The PDK used here is ASAP7 with modified .lib files: the timing, capacitance and power values were changed, while the .lef, .gds and wire RC files are unchanged. All results below are for the modified .lib, and differ from what the original PDK gives.

`src/rtl/uart_tx_fifo_reader_pkg.sv`:
```
// uart_tx_fifo_reader_pkg
// Definitions shared by the UART transmit path, and later by the receiver:
//   - state_e          : FSM state encodings (3 bits)
//   - StartBit/StopBit : line levels of the frame delimiters
//   - DefaultClksPerBit: default clk cycles per bit period
// Configuration macro: UART_TX_PARITY_EN adds the StParity state.

package uart_tx_fifo_reader_pkg;

   localparam int unsigned DefaultClksPerBit = 868;

   localparam logic StartBit = 1'b0;
   localparam logic StopBit  = 1'b1;

   typedef enum logic [2:0] {
      StIdle   = 3'd0,
      StFetch  = 3'd1,
      StWait   = 3'd2,
      StStart  = 3'd3,
      StData   = 3'd4,
`ifdef UART_TX_PARITY_EN
      StParity = 3'd5,
`endif
      StStop   = 3'd6
   } state_e;

endpackage

```
`src/rtl/uart_tx_fifo_reader_baud_counter.sv`:
```
// uart_tx_fifo_reader_baud_counter
// Bit-period timer for the UART transmitter. Counts 0..CLKS_PER_BIT-1 and wraps.
// Ports:
//   clk    : system clock
//   reset  : asynchronous active-low reset
//   clear  : hold the count at zero (used outside the bit-timed states)
//   bitEnd : high on the last cycle of each bit period

module uart_tx_fifo_reader_baud_counter
   import uart_tx_fifo_reader_pkg::*;
#(
   parameter int unsigned CLKS_PER_BIT = DefaultClksPerBit
) (
   input  logic clk,
   input  logic reset,
   input  logic clear,
   output logic bitEnd
);

   localparam int unsigned CntW = (CLKS_PER_BIT > 1) ? $clog2(CLKS_PER_BIT) : 1;
   localparam logic [CntW-1:0] CntLast = CntW'(CLKS_PER_BIT - 1);

   logic [CntW-1:0] cnt_q, cnt_d;

   assign bitEnd = (cnt_q == CntLast);

   always_comb begin
      cnt_d = cnt_q + 1'b1;
      if (clear || bitEnd) begin
         cnt_d = '0;
      end
   end

   always_ff @(posedge clk or negedge reset) begin
      if (!reset) begin
         cnt_q <= '0;
      end else begin
         cnt_q <= cnt_d;
      end
   end

endmodule

```
`src/rtl/uart_tx_fifo_reader.sv`:
```
// uart_tx_fifo_reader
// Pops bytes from the TX FIFO and sends each as an 8N1 UART frame on tx.
// Configuration macro: UART_TX_PARITY_EN inserts an even-parity bit before the stop bit.
// Ports:
//   clk        : system clock, all logic on the rising edge
//   reset      : asynchronous active-low reset
//   enable     : permits fetching the next byte
//   fifoEmpty  : FIFO empty flag
//   fifoData   : FIFO read data, valid the cycle after a pop
//   fifoReadEn : one-cycle pop strobe per byte
//   tx         : serial line, idle high
//   busy       : high from the fetch cycle through the last stop-bit cycle
//   txDone     : one-cycle pulse on the last stop-bit cycle

module uart_tx_fifo_reader
   import uart_tx_fifo_reader_pkg::*;
#(
   parameter int unsigned CLKS_PER_BIT = DefaultClksPerBit,
   parameter int unsigned DATA_WIDTH   = 8
) (
   input  logic                  clk,
   input  logic                  reset,
   input  logic                  enable,
   input  logic                  fifoEmpty,
   input  logic [DATA_WIDTH-1:0] fifoData,
   output logic                  fifoReadEn,
   output logic                  tx,
   output logic                  busy,
   output logic                  txDone
);

   localparam int unsigned IdxW = (DATA_WIDTH > 1) ? $clog2(DATA_WIDTH) : 1;
   localparam logic [IdxW-1:0] IdxLast = IdxW'(DATA_WIDTH - 1);

   state_e                state_q, state_d;
   logic [DATA_WIDTH-1:0] shift_q, shift_d;
   logic [IdxW-1:0]       idx_q, idx_d;
   logic                  bit_end;
   logic                  baud_clear;
`ifdef UART_TX_PARITY_EN
   logic                  parity_q, parity_d;
`endif

   uart_tx_fifo_reader_baud_counter #(
      .CLKS_PER_BIT(CLKS_PER_BIT)
   ) u_baud (
      .clk   (clk),
      .reset (reset),
      .clear (baud_clear),
      .bitEnd(bit_end)
   );

   // State register
   always_ff @(posedge clk or negedge reset) begin
      if (!reset) begin
         state_q  <= StIdle;
         shift_q  <= '0;
         idx_q    <= '0;
`ifdef UART_TX_PARITY_EN
         parity_q <= 1'b0;
`endif
      end else begin
         state_q  <= state_d;
         shift_q  <= shift_d;
         idx_q    <= idx_d;
`ifdef UART_TX_PARITY_EN
         parity_q <= parity_d;
`endif
      end
   end

   // Next-state logic
   always_comb begin
      state_d  = state_q;
      shift_d  = shift_q;
      idx_d    = idx_q;
`ifdef UART_TX_PARITY_EN
      parity_d = parity_q;
`endif
      case (state_q)
         StIdle: begin
            if (enable && !fifoEmpty) begin
               state_d = StFetch;
            end
         end
         StFetch: state_d = StWait;
         StWait: begin
            // Read data became valid in FETCH and is held by the FIFO.
            shift_d  = fifoData;
            idx_d    = '0;
`ifdef UART_TX_PARITY_EN
            parity_d = ^fifoData;
`endif
            state_d  = StStart;
         end
         StStart: begin
            if (bit_end) begin
               state_d = StData;
            end
         end
         StData: begin
            if (bit_end) begin
               shift_d = shift_q >> 1;
               idx_d   = idx_q + 1'b1;
               if (idx_q == IdxLast) begin
`ifdef UART_TX_PARITY_EN
                  state_d = StParity;
`else
                  state_d = StStop;
`endif
               end
            end
         end
`ifdef UART_TX_PARITY_EN
         StParity: begin
            if (bit_end) begin
               state_d = StStop;
            end
         end
`endif
         StStop: begin
            if (bit_end) begin
               state_d = StIdle;
            end
         end
         default: state_d = StIdle;
      endcase
   end

   // Outputs
   always_comb begin
      fifoReadEn = 1'b0;
      tx         = StopBit;
      busy       = 1'b1;
      txDone     = 1'b0;
      baud_clear = 1'b0;
      case (state_q)
         StIdle: begin
            busy       = 1'b0;
            baud_clear = 1'b1;
            // Gated by reset so no pop is requested while the block is held in reset.
            fifoReadEn = reset && enable && !fifoEmpty;
         end
         StFetch: baud_clear = 1'b1;
         StWait:  baud_clear = 1'b1;
         StStart: tx = StartBit;
         StData:  tx = shift_q[0];
`ifdef UART_TX_PARITY_EN
         StParity: tx = parity_q;
`endif
         StStop:  txDone = bit_end;
         default: begin
            busy       = 1'b0;
            baud_clear = 1'b1;
         end
      endcase
   end

endmodule
```
`config.mk`:
```
export PLATFORM = asap7
export DESIGN_NAME = uart_tx_fifo_reader
export DESIGN_NICKNAME = d
export VERILOG_FILES = /design/src/rtl/uart_tx_fifo_reader_pkg.sv /design/src/rtl/uart_tx_fifo_reader_baud_counter.sv /design/src/rtl/uart_tx_fifo_reader.sv
export SDC_FILE = /design/constraint.sdc
export NUM_CORES = 1
export LEC_CHECK = 0
export BUFFER_PORTS_ARGS = -buffer_cell BUFx3_ASAP7_75t_R
export CAP_MARGIN = 20
export CORE_MARGIN = 1.2
export CORE_UTILIZATION = 40
export CORNER = TC
export DETAILED_ROUTE_END_ITERATION = 12
export GPL_TIMING_DRIVEN = 0
export PLACE_DENSITY = 0.66
export SLEW_MARGIN = 20
export SYNTH_ARGS = -nofsm -noshare
export SYNTH_HDL_FRONTEND = slang
export SYNTH_SLANG_ARGS = --single-unit
export TC_NLDM_LIB_FILES = /design/modified/asap7sc7p5t_AO_RVT_TT_nldm_211120.lib /design/modified/asap7sc7p5t_INVBUF_RVT_TT_nldm_220122.lib /design/modified/asap7sc7p5t_OA_RVT_TT_nldm_211120.lib /design/modified/asap7sc7p5t_SIMPLE_RVT_TT_nldm_211120.lib /design/modified/asap7sc7p5t_SEQ_RVT_TT_nldm_220123.lib
```
`constraint.sdc`:
```
# times in ps, capacitances in fF
create_clock -name clk -period 295 [get_ports clk]
set_input_delay 44.25 -clock clk [delete_from_list [all_inputs] [get_ports clk]]
set_output_delay 44.25 -clock clk [all_outputs]
set_load 1 [all_outputs]
```
`asap7_excerpts/config.mk`:
```
# From asap7/config.mk (excerpt)
# The design's config.mk overrides what is set with ?=.
export DONT_USE_CELLS          = *x1p*_ASAP7* *xp*_ASAP7*
export DONT_USE_CELLS          += SDF* ICG*
export IO_PLACER_H             ?= M4
export IO_PLACER_V             ?= M5
export PLACE_DENSITY ?= 0.60
export MIN_ROUTING_LAYER       ?= M2
export MIN_CLK_ROUTING_LAYER   ?= M4
export MAX_ROUTING_LAYER       ?= M7
```
`asap7_excerpts/tech.lef`:
```
# From asap7/lef/asap7_tech_1x_201209.lef (excerpt)
LAYER M2
  TYPE ROUTING ;
  DIRECTION HORIZONTAL ;
  WIDTH 0.018 ;
  PITCH 0.045 0.036 ;
END M2
LAYER M3
  TYPE ROUTING ;
  DIRECTION VERTICAL ;
  PITCH 0.036 ;
  WIDTH 0.018 ;
END M3
LAYER M4
  TYPE ROUTING ;
  DIRECTION HORIZONTAL ;
  PITCH 0.048 ;
  WIDTH 0.024 ;
END M4
LAYER M5
  TYPE ROUTING ;
  DIRECTION VERTICAL ;
  PITCH 0.048 ;
  WIDTH 0.024 ;
END M5
LAYER M6
  TYPE ROUTING ;
  DIRECTION HORIZONTAL ;
  PITCH 0.064 ;
  WIDTH 0.032 ;
END M6
LAYER M7
  TYPE ROUTING ;
  DIRECTION VERTICAL ;
  PITCH 0.064 ;
  WIDTH 0.032 ;
  TYPE ROUTING ;
  DIRECTION VERTICAL ;
END M7
# From asap7/lef/asap7sc7p5t_28_R_1x_220121a.lef (excerpt)
SITE asap7sc7p5t
  CLASS CORE ;
  SIZE 0.054 BY 0.270 ;
END asap7sc7p5t
```
`asap7_excerpts/setRC.tcl`:
```
# From asap7/setRC.tcl (excerpt)
# Resistance in kohm and capacitance in fF, per um of wire. Final timing uses extracted values instead.
set_layer_rc -layer M2 -resistance 4.62311E-02 -capacitance 1.84542E-01
set_layer_rc -layer M3 -resistance 3.63251E-02 -capacitance 1.53955E-01
set_layer_rc -layer M4 -resistance 2.03083E-02 -capacitance 1.89434E-01
set_layer_rc -layer M5 -resistance 1.93005E-02 -capacitance 1.71593E-01
set_layer_rc -layer M6 -resistance 1.18619E-02 -capacitance 1.76146E-01
set_layer_rc -layer M7 -resistance 1.25311E-02 -capacitance 1.47030E-01
set_wire_rc -signal -resistance 3.23151E-02 -capacitance 1.73323E-01
set_wire_rc -clock -resistance 5.13971E-02 -capacitance 1.44549E-01
```
`asap7_excerpts/modified/cells.lib`:
```
/* modified .lib: these are not the original PDK's values */
/* An excerpt, not the whole library; the values are the modified ones that the flow read. It holds,
   for a selection of cell families, the type with the most instances after synthesis (run 1). It
   also covers part of the worst setup path after synthesis (run 1). Delay tables are given for some
   arcs of that path, cut to the rows and columns near its slews and loads. Where several tables fit
   an arc's edges, the slowest sets its delay; tables that set no delay on this path are left out.
   Further tables are examples, with their first few index points only. All files have the units and
   conditions of the first. Everything else is left out. */
/* /design/modified/asap7sc7p5t_AO_RVT_TT_nldm_211120.lib (modified) */
library (asap7sc7p5t_AO_RVT_TT_nldm_211120) {
  delay_model : table_lookup;
  capacitive_load_unit (1,ff);
  leakage_power_unit : "1pW";
  time_unit : "1ps";
  voltage_unit : "1V";
  nom_voltage : 0.7;
  lu_table_template (delay_template_7x7_x1) {
    variable_1 : input_net_transition;
    variable_2 : total_output_net_capacitance;
  }
  power_lut_template (power_template_7x7_x1) {
    variable_1 : input_transition_time;
    variable_2 : total_output_net_capacitance;
  }
  cell (AOI21x1_ASAP7_75t_R) {
    area : 0.11664;
    leakage_power () {
      value : 213.291;
    }
    pin (Y) {
      direction : output;
      function : "(!A1 * !B) + (!A2 * !B)";
      timing () {
        related_pin : "B";
        timing_sense : negative_unate;
        timing_type : combinational;
        when : "(A1 * !A2)";
        cell_rise (delay_template_7x7_x1) {
          index_1 ("5, 10, 20");
          index_2 ("0.36, 0.72, 1.44");
          values ( \
            "11.7066, 13.6672, 17.5157", \
            "13.7053, 15.633, 19.5513", \
            "17.3925, 19.7912, 23.8377" \
          );
        }
      }
      internal_power () {
        related_pin : "B";
        when : "(!A1 * !A2)";
        rise_power (power_template_7x7_x1) {
          index_1 ("5, 10, 20");
          index_2 ("0.36, 0.72, 1.44");
          values ( \
            "0.327218, 0.332309, 0.338522", \
            "0.319806, 0.326139, 0.331868", \
            "0.319469, 0.31939, 0.321378" \
          );
        }
      }
    }
    pin (A1) {
      direction : input;
      capacitance : 1.06802;
    }
    pin (A2) {
      direction : input;
      capacitance : 0.924757;
    }
    pin (B) {
      direction : input;
      capacitance : 1.089;
    }
  }
}
/* /design/modified/asap7sc7p5t_INVBUF_RVT_TT_nldm_220122.lib (modified) */
library (asap7sc7p5t_INVBUF_RVT_TT_nldm_211120) {
  lu_table_template (delay_template_7x7_x1) {
    variable_1 : input_net_transition;
    variable_2 : total_output_net_capacitance;
  }
  cell (BUFx2_ASAP7_75t_R) {
    area : 0.0729;
    leakage_power () {
      value : 365.622;
    }
    pin (Y) {
      direction : output;
      function : "A";
      timing () {
        related_pin : "A";
        timing_sense : positive_unate;
        timing_type : combinational;
        cell_rise (delay_template_7x7_x1) {
          index_1 ("10, 20, 40, 80");
          index_2 ("1.44, 2.88, 5.76");
          values ( \
            "17.6125, 20.6677, 26.3942", \
            "20.6532, 23.729, 29.3276", \
            "25.6951, 28.8672, 34.5243", \
            "32.5272, 35.7938, 41.492" \
          );
        }
      }
    }
    pin (A) {
      direction : input;
      capacitance : 0.619764;
    }
  }
  cell (INVx1_ASAP7_75t_R) {
    area : 0.04374;
    leakage_power () {
      value : 70.0876;
    }
    pin (Y) {
      direction : output;
      function : "!A";
      timing () {
        related_pin : "A";
        timing_sense : negative_unate;
        timing_type : combinational;
        cell_rise (delay_template_7x7_x1) {
          index_1 ("5, 10, 20");
          index_2 ("0.72, 1.44, 2.88");
          values ( \
            "9.32465, 13.2857, 21.0269", \
            "11.7441, 15.6815, 23.3724", \
            "15.6508, 20.6126, 28.5722" \
          );
        }
      }
    }
    pin (A) {
      direction : input;
      capacitance : 0.681921;
    }
  }
}
/* /design/modified/asap7sc7p5t_OA_RVT_TT_nldm_211120.lib (modified) */
library (asap7sc7p5t_OA_RVT_TT_nldm_211120) {
  lu_table_template (delay_template_7x7_x1) {
    variable_1 : input_net_transition;
    variable_2 : total_output_net_capacitance;
  }
  cell (OA211x2_ASAP7_75t_R) {
    area : 0.11664;
    leakage_power () {
      value : 366.01;
    }
    pin (Y) {
      direction : output;
      function : "(A1 * B * C) + (A2 * B * C)";
      timing () {
        related_pin : "C";
        timing_sense : positive_unate;
        timing_type : combinational;
        when : "(A1 * A2 * B)";
        cell_fall (delay_template_7x7_x1) {
          index_1 ("10, 20, 40");
          index_2 ("1.44, 2.88");
          values ( \
            "42.5127, 46.999", \
            "46.3144, 50.7959", \
            "54.7514, 59.2263" \
          );
        }
      }
    }
    pin (A1) {
      direction : input;
      capacitance : 0.434402;
    }
    pin (A2) {
      direction : input;
      capacitance : 0.460048;
    }
    pin (B) {
      direction : input;
      capacitance : 0.350493;
    }
    pin (C) {
      direction : input;
      capacitance : 0.359964;
    }
  }
}
/* /design/modified/asap7sc7p5t_SIMPLE_RVT_TT_nldm_211120.lib (modified) */
library (asap7sc7p5t_SIMPLE_RVT_TT_nldm_211120) {
  lu_table_template (delay_template_7x7_x1) {
    variable_1 : input_net_transition;
    variable_2 : total_output_net_capacitance;
  }
  power_lut_template (power_template_7x7_x1) {
    variable_1 : input_transition_time;
    variable_2 : total_output_net_capacitance;
  }
  cell (AND3x1_ASAP7_75t_R) {
    area : 0.08748;
    leakage_power () {
      value : 148.117;
    }
    pin (Y) {
      direction : output;
      function : "(A * B * C)";
      timing () {
        related_pin : "A";
        timing_sense : positive_unate;
        timing_type : combinational;
        cell_rise (delay_template_7x7_x1) {
          index_1 ("5, 10");
          index_2 ("0.72, 1.44");
          values ( \
            "21.0271, 24.6582", \
            "22.271, 25.9476" \
          );
        }
      }
    }
    pin (A) {
      direction : input;
      capacitance : 0.619243;
    }
    pin (B) {
      direction : input;
      capacitance : 0.580666;
    }
    pin (C) {
      direction : input;
      capacitance : 0.579904;
    }
  }
  cell (NAND2x1_ASAP7_75t_R) {
    area : 0.08748;
    leakage_power () {
      value : 199.806;
    }
    pin (Y) {
      direction : output;
      function : "(!A) + (!B)";
      timing () {
        related_pin : "A";
        timing_sense : negative_unate;
        timing_type : combinational;
        cell_rise (delay_template_7x7_x1) {
          index_1 ("40, 80");
          index_2 ("2.88, 5.76");
          values ( \
            "46.932, 63.8335", \
            "64.1701, 85.1865" \
          );
        }
      }
      internal_power () {
        related_pin : "B";
        rise_power (power_template_7x7_x1) {
          index_1 ("5, 10");
          index_2 ("0.72, 1.44");
          values ( \
            "0.224918, 0.233865", \
            "0.21607, 0.22308" \
          );
        }
      }
    }
    pin (A) {
      direction : input;
      capacitance : 0.821852;
    }
    pin (B) {
      direction : input;
      capacitance : 0.821975;
    }
  }
  cell (NOR2x1_ASAP7_75t_R) {
    area : 0.08748;
    leakage_power () {
      value : 169.87;
    }
    pin (Y) {
      direction : output;
      function : "(!A * !B)";
      timing () {
        related_pin : "A";
        timing_sense : negative_unate;
        timing_type : combinational;
        cell_rise (delay_template_7x7_x1) {
          index_1 ("5, 10");
          index_2 ("0.72, 1.44");
          values ( \
            "9.4011, 12.243", \
            "10.9242, 13.7885" \
          );
        }
      }
    }
    pin (A) {
      direction : input;
      capacitance : 0.801088;
    }
    pin (B) {
      direction : input;
      capacitance : 0.813744;
    }
  }
  cell (OR2x2_ASAP7_75t_R) {
    area : 0.08748;
    leakage_power () {
      value : 303.376;
    }
    pin (Y) {
      direction : output;
      function : "(A) + (B)";
      timing () {
        related_pin : "B";
        timing_sense : positive_unate;
        timing_type : combinational;
        cell_rise (delay_template_7x7_x1) {
          index_1 ("20, 40, 80");
          index_2 ("2.88, 5.76");
          values ( \
            "28.1388, 34.6254", \
            "34.1805, 40.7336", \
            "42.4853, 49.1023" \
          );
        }
      }
    }
    pin (A) {
      direction : input;
      capacitance : 0.547254;
    }
    pin (B) {
      direction : input;
      capacitance : 0.562425;
    }
  }
  cell (TIEHIx1_ASAP7_75t_R) {
    area : 0.04374;
    leakage_power () {
      value : 1.63091;
    }
    pin (H) {
      direction : output;
      function : "1";
    }
  }
  cell (XNOR2x1_ASAP7_75t_R) {
    area : 0.17496;
    leakage_power () {
      value : 367.11;
    }
    pin (Y) {
      direction : output;
      function : "(A * B) + (!A * !B)";
      timing () {
        related_pin : "A";
        timing_sense : positive_unate;
        timing_type : combinational;
        when : "B";
        cell_rise (delay_template_7x7_x1) {
          index_1 ("5, 10");
          index_2 ("0.72, 1.44");
          values ( \
            "26.4938, 29.4805", \
            "28.4669, 31.3223" \
          );
        }
      }
    }
    pin (A) {
      direction : input;
      capacitance : 1.23084;
    }
    pin (B) {
      direction : input;
      capacitance : 1.22824;
    }
  }
}
/* /design/modified/asap7sc7p5t_SEQ_RVT_TT_nldm_220123.lib (modified) */
library (asap7sc7p5t_SEQ_RVT_TT_nldm_220123) {
  lu_table_template (delay_template_7x7) {
    variable_1 : input_net_transition;
    variable_2 : total_output_net_capacitance;
  }
  power_lut_template (passive_power_template_7x1) {
    variable_1 : input_transition_time;
  }
  cell (DFFASRHQNx1_ASAP7_75t_R) {
    area : 0.37908;
    leakage_power () {
      value : 603.08;
    }
    pin (QN) {
      direction : output;
      function : "IQN";
      timing () {
        related_pin : "CLK";
        timing_sense : non_unate;
        timing_type : rising_edge;
        cell_fall (delay_template_7x7) {
          index_1 ("5, 10");
          index_2 ("2.88, 5.76");
          values ( \
            "94.1025, 112.903", \
            "96.5236, 115.324" \
          );
        }
      }
    }
    pin (CLK) {
      direction : input;
      capacitance : 0.356432;
      internal_power () {
        when : "(!D * !RESETN * !SETN * !QN)";
        rise_power (passive_power_template_7x1) {
          index_1 ("5, 10, 20");
          values ( \
            "0.408531, 0.404085, 0.396619" \
          );
        }
      }
    }
    pin (D) {
      direction : input;
      capacitance : 0.432493;
    }
    pin (RESETN) {
      direction : input;
      capacitance : 0.569638;
    }
    pin (SETN) {
      direction : input;
      capacitance : 0.831176;
    }
    ff (IQN,IQNN) {
      clear : "!SETN";
      clocked_on : "CLK";
      next_state : "!D";
      preset : "!RESETN";
    }
  }
}
```
(results with the modified .lib)
### After elaboration in Yosys (flattened, before gate mapping)

Cells that the tools add are included.

| word-level totals | value |
|---|---|
| flip-flop bits (word level) | 24 |
| bits in latches | 0 |
| memory bits (writable) | 0 |
| bits in read-only memories | 0 |
| input bits | 12 |
| output and inout bits | 4 |
| memories | 0 |

| cells by class | value |
|---|---|
| add/subtract/negate cells | 2 |
| $mul | 0 |
| divide/modulo/power cells | 0 |
| magnitude comparators | 0 |
| eq/ne operators | 12 |
| shift-type cells | 0 |
| muxes and demuxes | 16 |
| bitwise gates (word level) | 0 |
| reductions and logical operators | 11 |

Operators with widths:

| cell | count |
|---|---|
| 3-bit two-way mux | 6 |
| 3-bit case mux with 6 select lines | 1 |
| 8-bit case mux with 2 select lines | 1 |
| 10-bit by 1-bit adder with 10-bit output (second input constant) | 1 |
| 10-bit equality test (second input constant) | 1 |
| 10-bit two-way mux | 1 |
| 2-bit != test (second input constant) | 5 |
| 3-bit equality test (second input constant) | 3 |
| 8-bit two-way mux | 1 |
| 3-bit by 2-bit equality test with 1-bit output (second input constant) | 2 |
| 3-bit case mux with 2 select lines | 1 |
| 5-bit AND reduction | 1 |
| 5-bit OR reduction | 1 |
| 1-bit two-way mux | 4 |
| 3-bit by 1-bit adder with 3-bit output (second input constant) | 1 |
| 3-bit by 1-bit equality test with 1-bit output (second input constant) | 1 |
| 1-bit logical AND | 3 |
| 3-bit logical NOT | 1 |
| 3-bit OR reduction | 1 |
| 1-bit case mux with 2 select lines | 1 |
| 2-bit AND reduction | 1 |
| 2-bit nonzero test | 1 |
| 1-bit logical NOT | 1 |
| 1-bit logical OR | 1 |

### Depth between registers and ports, before layout

Gate-level depths: netlist (run 1).

| logic depth | value |
|---|---|
| depth after elaboration | 5 |
| depth in mapped cells | 6 |
| mapped depth without buffers | 5 |

### Cells and area by module

A second synthesis (run 1) with hierarchy kept.

| second synthesis, totals | value |
|---|---|
| cells, all modules | 150 |
| area total of the unflattened synthesis | 20.456 µm² |

By module, submodules not included:

| module | instances | cells each | area an instance (µm²) |
|---|---|---|---|
| uart_tx_fifo_reader | 1 | 103 | 13.399 |
| uart_tx_fifo_reader_baud_counter | 1 | 47 | 7.057 |

### Least setup slack after synthesis (run 1)

No wires, ideal clock.

| timing path | value |
|---|---|
| path type | reg-to-reg |
| start point | register state_q[0] |
| end point | register shift_q[4] |
| arrival | 297.1 ps |
| slack | -42.0 ps |
| cell stages (with the launch flop) | 7 |
| clock period less this slack | 337.0 ps |
| cells stage by stage | DFFASRHQNx1 NAND2x1 OR2x2 BUFx2 NAND2x1 OA211x2 AOI21x1 |

| between the ends | value |
|---|---|
| word-level cells in the longest chain between the ends | 3 |
| elaborated cells on any way between the ends | 6 |

RTL lines:

| element | line | RTL |
|---|---|---|
| start, declared | uart_tx_fifo_reader.sv:35 | `state_e state_q, state_d;` |
| start signal, assigned | uart_tx_fifo_reader.sv:56 | `state_q <= StIdle;` |
| start signal, assigned | uart_tx_fifo_reader.sv:63 | `state_q <= state_d;` |
| 3-bit equality test / 3-bit by 2-bit equality test with 1-bit output (equally long branches) | uart_tx_fifo_reader.sv:80 | `case (state_q)` |
| 2-bit != test (no source line) / 2-bit nonzero test (equally long branches) | - |  |
| 2-bit AND reduction (no source line) | - |  |
| end signal, assigned | uart_tx_fifo_reader.sv:64 | `shift_q <= shift_d;` |
| end, declared | uart_tx_fifo_reader.sv:36 | `logic [DATA_WIDTH-1:0] shift_q, shift_d;` |

Several ways; a longest one is shown, not always the timed one.
A chain may end at the register's enable or synchronous reset.

### Worst setup path in the final report (run 1)

| timing path | value |
|---|---|
| start point | register u_baud.cnt_q[8] |
| end point | output port txDone |

| between the ends | value |
|---|---|
| word-level cells in the longest chain between the ends | 2 |

RTL lines:

| element | line | RTL |
|---|---|---|
| start, declared | uart_tx_fifo_reader_baud_counter.sv:23 | `logic [CntW-1:0] cnt_q, cnt_d;` |
| start signal, assigned | uart_tx_fifo_reader_baud_counter.sv:38 | `cnt_q <= cnt_d;` |
| 10-bit equality test | uart_tx_fifo_reader_baud_counter.sv:25 | `assign bitEnd = (cnt_q == CntLast);` |
| 1-bit two-way mux | uart_tx_fifo_reader.sv:137 | `case (state_q)` |
| end, declared | uart_tx_fifo_reader.sv:29 | `output logic txDone` |

Every way passes these cells.

### Cells and area after synthesis (run 1), for the excerpt's cell types

Cells by type:

| library cell | count | area of all instances (µm²) |
|---|---|---|
| DFFASRHQNx1 | 24 | 9.098 |
| NAND2x1 | 21 | 1.837 |
| INVx1 | 12 | 0.525 |
| AOI21x1 | 8 | 0.933 |
| AND3x1 | 8 | 0.700 |
| OA211x2 | 7 | 0.816 |
| OR2x2 | 6 | 0.525 |
| NOR2x1 | 4 | 0.350 |
| BUFx2 | 4 | 0.292 |
| XNOR2x1 | 1 | 0.175 |
| TIEHIx1 | 1 | 0.044 |
| types not in the excerpt (15) | 37 | 3.835 |
| total | 133 | 19.129 |

### Slew, load and delay along the worst setup path after synthesis (run 1)

No wires, ideal clock.

| launch | value |
|---|---|
| path type | reg-to-reg |
| clock arrival at the launching flip-flop | 0.0 ps |

Arc by arc:

| library cell | arc | transitions | slew at the input (ps) | load capacitance (fF) | cell delay (ps) |
|---|---|---|---|---|---|
| DFFASRHQNx1 | CLK to QN | rise to fall | 0.0 | 3.45 | 95.4 |
| NAND2x1 | A to Y | fall to rise | 58.5 | 3.08 | 56.2 |
| OR2x2 | B to Y | rise to rise | 64.1 | 3.90 | 41.5 |
| BUFx2 | A to Y | rise to rise | 25.0 | 5.68 | 30.5 |
| NAND2x1 | B to Y | rise to fall | 26.7 | 0.35 | 13.8 |
| OA211x2 | C to Y | fall to fall | 15.4 | 1.09 | 43.5 |
| AOI21x1 | B to Y | fall to rise | 15.8 | 0.43 | 16.3 |

| at the end point | value |
|---|---|
| arrival | 297.1 ps |
| data required time | 255.1 ps |
| slack | -42.0 ps |

(results with the modified .lib)
==> flow_metrics.py, run 1 <==
metrics = {
    "run_status": {
        "status": "complete, but fails checks",
        "violations": "setup timing",
    },
    "logic_synthesis": {
        "synth-compound-area-share": 0.183,
        "syn_inst": 133,
        "yosys-top-cells-count": "DFFASRHQNx1, NAND2x1, INVx1",
        "synth_most_common_cell": "DFFASRHQNx1",
        "synth-simple-area-share": 0.271,
        "syn-mean-instance-area_um2": 0.144,
        "synth_top_area_cell": "DFFASRHQNx1",
        "syn_area_um2": 19.1,
        "synth_area_leaders": "DFFASRHQNx1, NAND2x1, AOI21x1",
        "synth_flop_cell": "DFFASRHQNx1",
        "yosysSeqAreaShare": 0.476,
        "synth_seq_cells": 24,
        "synth-adder-area-share": 0,
        "synth_top_area_share": 0.476,
        "synth_comb_area_leader": "simple AND/OR/NAND/NOR gates",
        "ys_warn_count": 1,
        "async_reset_ff_frac": 1.00,
        "synthDistinctLibCells": 26,
        "synthXorXnorAreaFrac": 0.0175,
    },
    "placed_design": {
        "place_ws_ps": -50.0,
        "hpwlAfterDp_um": 256,
        "place_congestion": 0.516,
        "io_buffer_count": 15,
    },
    "power": {
        "p_per_area_nw_per_um2": 17200,
        "p_leak_nw": 53.8,
        "vdd_drop_max_mv": 3.84,
        "finalPower_mw": 0.475,
    },
    "floorplan": {
        "fp.coreArea_um2": 46.3,
        "initial_core_util": 0.413,
        "die_x_um": 9.32,
        "fp-row-count": 25,
        "boundaryPins": 16,
        "design.die.area_um2": 86.8,
        "die_h_um": 9.32,
    },
    "detailed_routing": {
        "drt-total-wl_um": 404,
        "first_iter_violations": 17,
        "via_per_inst": 5.94,
        "post-route-drc-count": 0,
        "vias": 1567,
        "wl_per_cell_um": 1.53,
        "drt_pre_antenna_iters": 3,
        "final_antenna_net_count": 0,
    },
    "cts": {
        "numCtsBuffers": 3,
        "numClockSinks": 24,
        "cts_max_level": 1,
        "cts_tree": "done",
        "clkSlewWorstSetupHoldPaths_ps": 34,
        "clock_latency_ps": 44,
        "ctsLongestPathBuffers": 2,
        "root_buffer": "BUFx2",
    },
    "final_layout": {
        "n_antenna_cell": 0,
        "drive_above_1_share": 0.453,
        "area_growth_syn_to_layout_pct": 44.2,
        "multi_input_area_um2": 9.46,
        "regArea_um2": 9.10,
        "nNetsFinal": 227,
        "fillers": 235,
        "finish.utilization": 0.596,
    },
    "timing": {
        "hold_viol_final": 0,
        "drv_slew": 0,
        "relSlewSlack": 0.736,
        "fin_crit_ps": 337,
        "min_period_over_period": 1.14,
        "finClkSkew_ps": 3.56,
        "rsz0062_at_grt": "yes",
        "finalWorstSetupSlack_ps": -41.6,
        "tightest_slew_ps": 84.5,
        "setup_viol_count_final": 17,
        "fmax_ghz": 2.97,
    },
    "setup_path": {
        "crit_fanout": 2,
        "r2r-start": "u_baud.cnt_q[1]",
        "critPathKind": "reg -> out",
        "regToRegSetupSlack_ps": -33,
        "start_kind": "flip-flop",
        "critical_path_required_ps": 251,
        "cp.arrival_ps": 292,
        "rr_endpoint": "idx_q[2]",
        "end_kind": "primary output",
        "worstRegToRegCells": 7,
    },
    "job": {
        "drv_cap": 0,
    },
    "hold_path": {
        "hp-class": "in -> async",
    },
    "grt": {
        "first_global_vias": 1450,
        "grt_max_degree": 25,
        "grt_pass1_wl_um": 653,
        "grt_overflow": 0,
        "grt_use_total": 0.0567,
    },
}
-- per-layer routing --
layer | part of all wire | global-route usage | vias to the layer above | wire length, µm
M7 | 0 | 0 | - | 0
M6 | 0 | 0 | 0 | 0
M5 | 0.037 | 0.0204 | 0 | 15
M4 | 0.054 | 0.00606 | 13 | 22
M3 | 0.52 | 0.119 | 81 | 210
M2 | 0.38 | 0.129 | 876 | 155
M1 | - | - | 597 | -
-- cells in the final DEF (no fill, tap or decap), types with 2 or more instances in the layout --
master,n
AOI21x1,8
BUFx3,51
INVx2,3
BUFx2,5
NOR2x1,3
OR5x1,3
OAI21x1,4
OA211x2,7
AND3x1,8
OR2x2,6
OA21x2,4
INVx1,10
NAND2x2,6
NAND2x1,15
AO32x1,2
BUFx6f,6
AO21x1,4
AND2x2,4
TIEHIx1,24
OR3x1,4
AND4x1,3
AND4x2,2
DFFASRHQNx1,24
-- worst max-delay path: stages (launching register included) --
cell	delay [ps]
DFFASRHQNx1	96
INVx1	29
AND4x2	43
NAND2x2	16
OR3x1	32
INVx1	14
BUFx3	17
-- cells by family (layout without fill, tap and decap cells) --
group	after synthesis	count (layout)
XOR/XNOR	2	2
AO/OA/AOI/OAI	31	31
buffers and inverters	18	76
AND/OR/NAND/NOR	57	57
other	1	24
flip-flops	24	24
-- what timing repair did --
item	CTS	global route
pin swaps	14	11
endpoints found under the setup margin	28	25
hold endpoints to repair	24	0
hold buffers	2	0
resized for setup	9	4
gates cloned	0	1
setup buffers	27	12
-- per-stage QoR --
| step | instance area, µm² | hold slack (ps) | setup TNS [ps] | std cells |
|---|---|---|---|---|
| finish | 27.6 | 13.3 | -361 | 264 |
| global placement | 23.0 | 37.7 | -807 | 221 |
| CTS | 26.4 | 15.9 | -314 | 253 |
| floorplan | 20.3 | 14.6 | -354 | 156 |
| detailed placement | 23.0 | 38.4 | -886 | 221 |
| global route | 27.6 | 12.7 | -482 | 264 |
-- worst max-delay path by stage --
stage / slack, ps / cells after the start / from / endpoint
3_3_place_gp: -47 / 6 / state_q[2] / state_q[1]
2_1_floorplan: -27 / 6 / state_q[1] / shift_q[4]
5_1_grt: -54 / 6 / u_baud.cnt_q[9] / txDone
3_5_place_dp: -50 / 6 / state_q[2] / state_q[1]
6_report: -42 / 6 / u_baud.cnt_q[8] / txDone
4_1_cts: -40 / 6 / u_baud.cnt_q[8] / txDone
-- state kept, by name, indices dropped and copies added, names as in the netlist --
register and count:
shift_q 8, u_baud.cnt_q 10, idx_q 3, state_q 3
-- final cells by class --
type,instances,area share
clock buffer,4,0.0153
buffer,3,0.0137
tap,50,0.0529
inverter,13,0.0222
tie,24,0.0381
multi-input combinational,90,0.343
sequential,24,0.330
timing repair buffer,56,0.185
-- report_power, final --
part	switching (mW)	internal, mW	total [mW]
Clock	0.0260	0.0319	0.0579
Sequential	0.0144	0.164	0.178
Combinational	0.0964	0.142	0.238
Power figures use the tool's default switching activity.
==> run 2: changes to the inputs <==
--- a/config.mk
+++ b/config.mk
@@ -10,6 +10,7 @@
 export CORE_MARGIN = 1.2
 export CORE_UTILIZATION = 40
 export CORNER = TC
+export CTS_BUF_LIST = BUFx8_ASAP7_75t_R
 export DETAILED_ROUTE_END_ITERATION = 12
 export GPL_TIMING_DRIVEN = 0
 export PLACE_DENSITY = 0.66
(results with the modified .lib)
==> run 2 against run 1 <==
Effect of this change:
- the run still ends with setup timing unresolved
- sequential share of layout area rose by 1.4 points
- worst hold slack worse by 9.5 ps
- global-route usage grew 0.066 points
- clock skew shrank 1.7 ps
- cell area is 4.1% lower
- flip-flop and latch count stayed put
- worst setup slack better by 11 ps
- largest cell class unchanged
==> flow_metrics.py, run 2 (same netlist as run 1, synthesis figures left out) <==
metrics = {
    "detailed_routing": {
        "via_per_inst": 6.06,
        "drt-total-wl_um": 389,
        "drt_pre_antenna_iters": 3,
        "wl_per_cell_um": 1.54,
        "post-route-drc-count": 0,
        "final_antenna_net_count": 0,
        "first_iter_violations": 11,
        "vias": 1526,
    },
    "setup_path": {
        "critPathKind": "reg -> out",
        "cp-startpoint": "u_baud.cnt_q[1]",
        "regToRegSetupSlack_ps": -30,
        "cp.arrival_ps": 281,
        "crit_path_max_incr_delay_ps": 96,
        "critical_path_required_ps": 251,
        "r2r-start": "u_baud.cnt_q[1]",
        "crit_fanout": 2,
        "end_kind": "primary output",
        "start_kind": "flip-flop",
        "worstRegToRegCells": 7,
        "cp_cell_sequence": "NOR2x1, AND4x2, NAND2x2, OR3x1, INVx1, BUFx3",
        "rr_endpoint": "idx_q[2]",
        "crit_path_top_delay_cell": "DFFASRHQNx1",
    },
    "power": {
        "p_per_area_nw_per_um2": 17500,
        "p_leak_nw": 48.1,
        "vdd_drop_max_mv": 3.84,
    },
    "timing": {
        "relSlewSlack": 0.778,
        "hold_viol_final": 0,
        "fmax_ghz": 3.07,
        "setup_viol_count_final": 15,
        "finalWorstSetupSlack_ps": -30.6,
        "drv_slew": 0,
        "fin_crit_ps": 326,
        "min_period_over_period": 1.10,
        "finClkSkew_ps": 1.88,
        "rsz0062_at_grt": "yes",
        "tightest_slew_ps": 71.0,
        "tns_ps": -313,
    },
    "final_layout": {
        "final_common_cell": "BUFx3",
        "most-common-layout-cells": "BUFx3, DFFASRHQNx1, TIEHIx1",
        "finish.utilization": 0.572,
        "largestRegisters": "u_baud.cnt_q: 10 flops, shift_q: 8 flops",
        "fillers": 239,
        "drive_above_1_share": 0.411,
        "largest_reg_flops": 10,
        "area_growth_syn_to_layout_pct": 38.3,
        "regMostFlops": "u_baud.cnt_q",
        "final_area_um2": 26.5,
        "n_antenna_cell": 0,
        "nNetsFinal": 215,
        "final_cells": 252,
    },
    "grt": {
        "grt_overflow": 0,
        "grt_use_total": 0.0574,
        "grt_pass1_wl_um": 652,
        "grt_max_degree": 26,
        "first_global_vias": 1441,
    },
    "run_status": {
        "status": "complete, but fails checks",
        "violations": "setup timing",
    },
    "floorplan": {
        "initial_core_util": 0.413,
        "boundaryPins": 16,
        "design.die.area_um2": 86.8,
        "die_h_um": 9.32,
        "die_x_um": 9.32,
        "fp.coreArea_um2": 46.3,
        "fp-row-count": 25,
    },
    "placed_design": {
        "place_ws_ps": -50.0,
        "place_area_um2": 23.0,
        "io_buffer_count": 15,
        "hpwlAfterDp_um": 256,
        "dp_cells": 221,
        "place_congestion": 0.516,
    },
    "cts": {
        "numCtsBuffers": 3,
        "ctsLongestPathBuffers": 2,
        "root_buffer": "BUFx8",
        "numClockSinks": 24,
        "cts_max_level": 1,
        "cts_tree": "done",
        "clock_latency_ps": 42,
        "clkSlewWorstSetupHoldPaths_ps": 15,
    },
    "hold_path": {
        "hp-class": "in -> async",
    },
    "job": {
        "drv_cap": 0,
    },
}
run 2: changes by cell type in the layout (fill, tap and decap cells not counted):
| cell | change |
|---|---|
| INVx2 | +1 |
| NOR2x1 | +1 |
| BUFx6f | -2 |
| BUFx2 | -3 |
| BUFx3 | -10 |
| BUFx8 | +3 |
| NAND2x1 | +1 |
| NOR2x2 | -1 |
| NAND2x2 | -1 |
| BUFx10 | -1 |
run 2: how the worst max path moves through the flow:
stage	to	slack, ps
3_5_place_dp	state_q[1]	-50
3_3_place_gp	state_q[1]	-47
4_1_cts	txDone	-29
5_1_grt	txDone	-39
6_report	txDone	-31
2_1_floorplan	shift_q[4]	-27
run 2: cell type report:
class	instances	area, µm²	share of cell area
inverters	13	0.612	0.0231
tie cells	24	1.05	0.0397
well taps	50	1.46	0.0551
flip-flops and latches	24	9.10	0.344
clock inverters	1	0.0583	0.00220
clock buffers	3	0.525	0.0198
plain buffers	4	0.452	0.0171
repair buffers	43	3.86	0.146
multi-input cells	90	9.35	0.353
run 2: power by group:
part	internal (mW)	leakage (nW)	switching [mW]	total, mW
registers	0.166	8.00	0.0164	0.182
logic	0.121	38.1	0.0873	0.208
clock network	0.0457	1.99	0.0271	0.0728
run 2: layer usage:
layer  GRT usage  wire [µm]
M2         0.122        143
M3         0.126        207
M4       0.00699         24
M5        0.0218         14
M6             0          0
M7             0          0
run 2: stage by stage:
stage / total power [mW] / hold WS [ps]
2_1_floorplan: 0.307 / 14.6
3_3_place_gp: 0.333 / 37.7
3_5_place_dp: 0.335 / 38.4
4_1_cts: 0.454 / 5.25
5_1_grt: 0.476 / 4.49
6_report: 0.463 / 3.85
run 2: repair_timing:
item                                    in CTS  in global routing
hold endpoints to repair                    24                  0
endpoints found under the setup margin      27                 24
setup buffers                               23                  5
pin swaps                                   16                 10
gates resized for setup                      9                  1
hold buffers                                 1                  0
run 2: worst max-delay path: cells and delay by family, from the launching register on:
| family | cells | cell delay (ps) |
|---|---|---|
| DFF | 1 | 96 |
| buffers and inverters | 2 | 31 |
| and+or+nand+nor | 4 | 112 |
==> run 3: changes to the inputs <==
--- a/config.mk
+++ b/config.mk
@@ -8,12 +8,12 @@
 export BUFFER_PORTS_ARGS = -buffer_cell BUFx3_ASAP7_75t_R
 export CAP_MARGIN = 20
 export CORE_MARGIN = 1.2
-export CORE_UTILIZATION = 40
+export CORE_UTILIZATION = 54
 export CORNER = TC
 export CTS_BUF_LIST = BUFx8_ASAP7_75t_R
 export DETAILED_ROUTE_END_ITERATION = 12
 export GPL_TIMING_DRIVEN = 0
-export PLACE_DENSITY = 0.66
+export PLACE_DENSITY = 0.83
 export SLEW_MARGIN = 20
 export SYNTH_ARGS = -nofsm -noshare
 export SYNTH_HDL_FRONTEND = slang
(results with the modified .lib)
==> run 3 against run 2 <==
Effect of this change:
- the flow still finishes with violations (setup timing)
- worst setup slack worse by 3.5 ps
- global-route usage grew 1.7 points
- clock-buffer cell count unchanged
- clock power down 1%
- die area decreased by 20%
- sequential share of layout area decreased by 0.78 points
- sequential power about the same
- non-clock buffer count increased by 8
- power rose by 3.8%
- core utilization increased by 24 points
- clock skew is essentially flat
- wire length rose by 19%
- largest power group unchanged
==> flow_metrics.py, run 3 (same netlist as run 1, synthesis figures left out) <==
metrics = {
    "run_status": {
        "status": "complete, but fails checks",
        "violations": "setup timing",
    },
    "placed_design": {
        "hpwlAfterDp_um": 256,
        "place_congestion": 0.506,
        "io_buffer_count": 15,
        "place_ws_ps": -49.4,
    },
    "cts": {
        "ctsLongestPathBuffers": 2,
        "cts_max_level": 1,
        "root_buffer": "BUFx8",
        "clock_latency_ps": 42,
        "numClockSinks": 24,
        "clkSlewWorstSetupHoldPaths_ps": 14,
        "numCtsBuffers": 3,
        "cts_tree": "done",
    },
    "setup_path": {
        "regToRegSetupSlack_ps": -27,
        "crit_path_top_delay_cell": "DFFASRHQNx1",
        "crit_fanout": 2,
        "crit_path_max_incr_delay_ps": 90,
        "cp_cell_sequence": "INVx1, AND4x2, NAND2x2, OR3x1, INVx1, BUFx3",
        "critical_path_required_ps": 251,
        "critPathKind": "reg -> out",
        "crit_path_frequent_cell": "INVx1",
        "start_kind": "flip-flop",
        "cp.arrival_ps": 285,
        "end_kind": "primary output",
    },
    "floorplan": {
        "initial_core_util": 0.573,
        "fp-row-count": 21,
        "fp.coreArea_um2": 33.4,
        "design.die.area_um2": 69.7,
        "boundaryPins": 16,
        "die_x_um": 8.35,
        "die_h_um": 8.35,
    },
    "detailed_routing": {
        "first_iter_violations": 46,
        "drt_pre_antenna_iters": 2,
        "wl_per_cell_um": 1.83,
        "vias": 1653,
        "final_antenna_net_count": 0,
        "via_per_inst": 6.56,
        "post-route-drc-count": 0,
        "drt-total-wl_um": 462,
    },
    "final_layout": {
        "most-common-layout-cells": "BUFx3, DFFASRHQNx1, TIEHIx1",
        "fillers": 120,
        "drive_above_1_share": 0.433,
        "largestRegisters": "u_baud.cnt_q: 10 flops, shift_q: 8 flops",
        "multi_input_area_um2": 9.40,
        "nNetsFinal": 223,
        "area_growth_syn_to_layout_pct": 41.5,
        "largest_reg_flops": 10,
        "n_antenna_cell": 0,
        "regMostFlops": "u_baud.cnt_q",
        "final_common_cell": "BUFx3",
        "regArea_um2": 9.10,
    },
    "grt": {
        "m2_usage": 0.165,
        "grt_overflow": 0,
        "busiest_layer": "M2",
        "grt_use_total": 0.0742,
        "first_global_vias": 1457,
        "m3_usage": 0.153,
        "grt_max_degree": 26,
        "use_m4": 0.0216,
        "grt_pass1_wl_um": 653,
    },
    "timing": {
        "min_period_over_period": 1.12,
        "fmax_ghz": 3.04,
        "relSlewSlack": 0.797,
        "hold_viol_final": 0,
        "tightest_slew_ps": 65.0,
        "rsz0062_at_grt": "yes",
        "setup_viol_count_final": 16,
        "finalWorstSetupSlack_ps": -34.1,
        "fin_crit_ps": 329,
        "finClkSkew_ps": 1.88,
        "drv_slew": 0,
    },
    "power": {
        "vdd_drop_max_mv": 10.5,
        "finalPower_mw": 0.481,
        "p_per_area_nw_per_um2": 17800,
        "p_leak_nw": 52.7,
    },
    "hold_path": {
        "hp-class": "in -> async",
    },
    "job": {
        "drv_cap": 0,
    },
}
-- run 3: cell types whose count changed in the layout (fill, tap and decap cells not counted), sizes merged --
cell and change:
BUF +8
-- run 3: power breakdown --
part | internal (mW) | total (mW) | switching [mW]
clock | 0.0454 | 0.0718 | 0.0263
sequential | 0.166 | 0.182 | 0.0162
combinational | 0.130 | 0.227 | 0.0973
total | 0.341 | 0.481 | 0.140
-- run 3: metrics by stage --
step	TNS, ps	hold WS, ps	cells	area (µm²)	utilization
6_report	-287	4.68	252	27.1	0.811
3_3_place_gp	-744	37.6	213	22.8	0.683
2_1_floorplan	-354	14.6	156	20.3	-
5_1_grt	-401	5.48	252	27.1	0.811
4_1_cts	-178	6.27	241	25.8	0.773
3_5_place_dp	-804	37.4	213	22.8	0.683
-- run 3: worst max-delay path: cells and delay by family (launching register included) --
family / cells / cell delay (ps)
buf+inv: 3 / 60
simple gates: 3 / 92
flops: 1 / 90
-- run 3: layout make-up --
cell class                 instances  share of cell area
buffer                             4              0.0162
clock buffer                       3              0.0194
clock inverter                     1             0.00162
inverter                          13              0.0226
multi-input combinational         90               0.347
sequential                        24               0.336
tap                               42              0.0452
tie                               24              0.0388
timing repair buffer              51               0.173
-- run 3: worst paths after layout --
path                            startpoint         end  cells past startpoint
setup / recovery           u_baud.cnt_q[8]      txDone                      6
hold / removal                       reset  shift_q[5]                      2
setup reg to reg           u_baud.cnt_q[0]    idx_q[2]                      7
hold reg to reg                 shift_q[6]  shift_q[6]                      1
max in group asynchronous            reset  shift_q[0]                      2
min in group clk               fifoData[7]  shift_q[7]                      2
-- run 3: what timing repair did --
action                                  4_1_cts  5_1_grt
resized for setup                             6        7
pin swaps                                     9       11
setup buffers                                24       11
hold buffers                                  1        0
endpoints found under the setup margin       26       18
hold endpoints to repair                     24        0
-- run 3: per-layer routing --
metal | part of all wire | up-vias | wire, µm
M1 | - | 587 | -
M2 | 0.30 | 879 | 137
M3 | 0.54 | 165 | 250
M4 | 0.13 | 22 | 58
M5 | 0.035 | 0 | 16
M6 | 0 | 0 | 0
M7 | 0 | - | 0
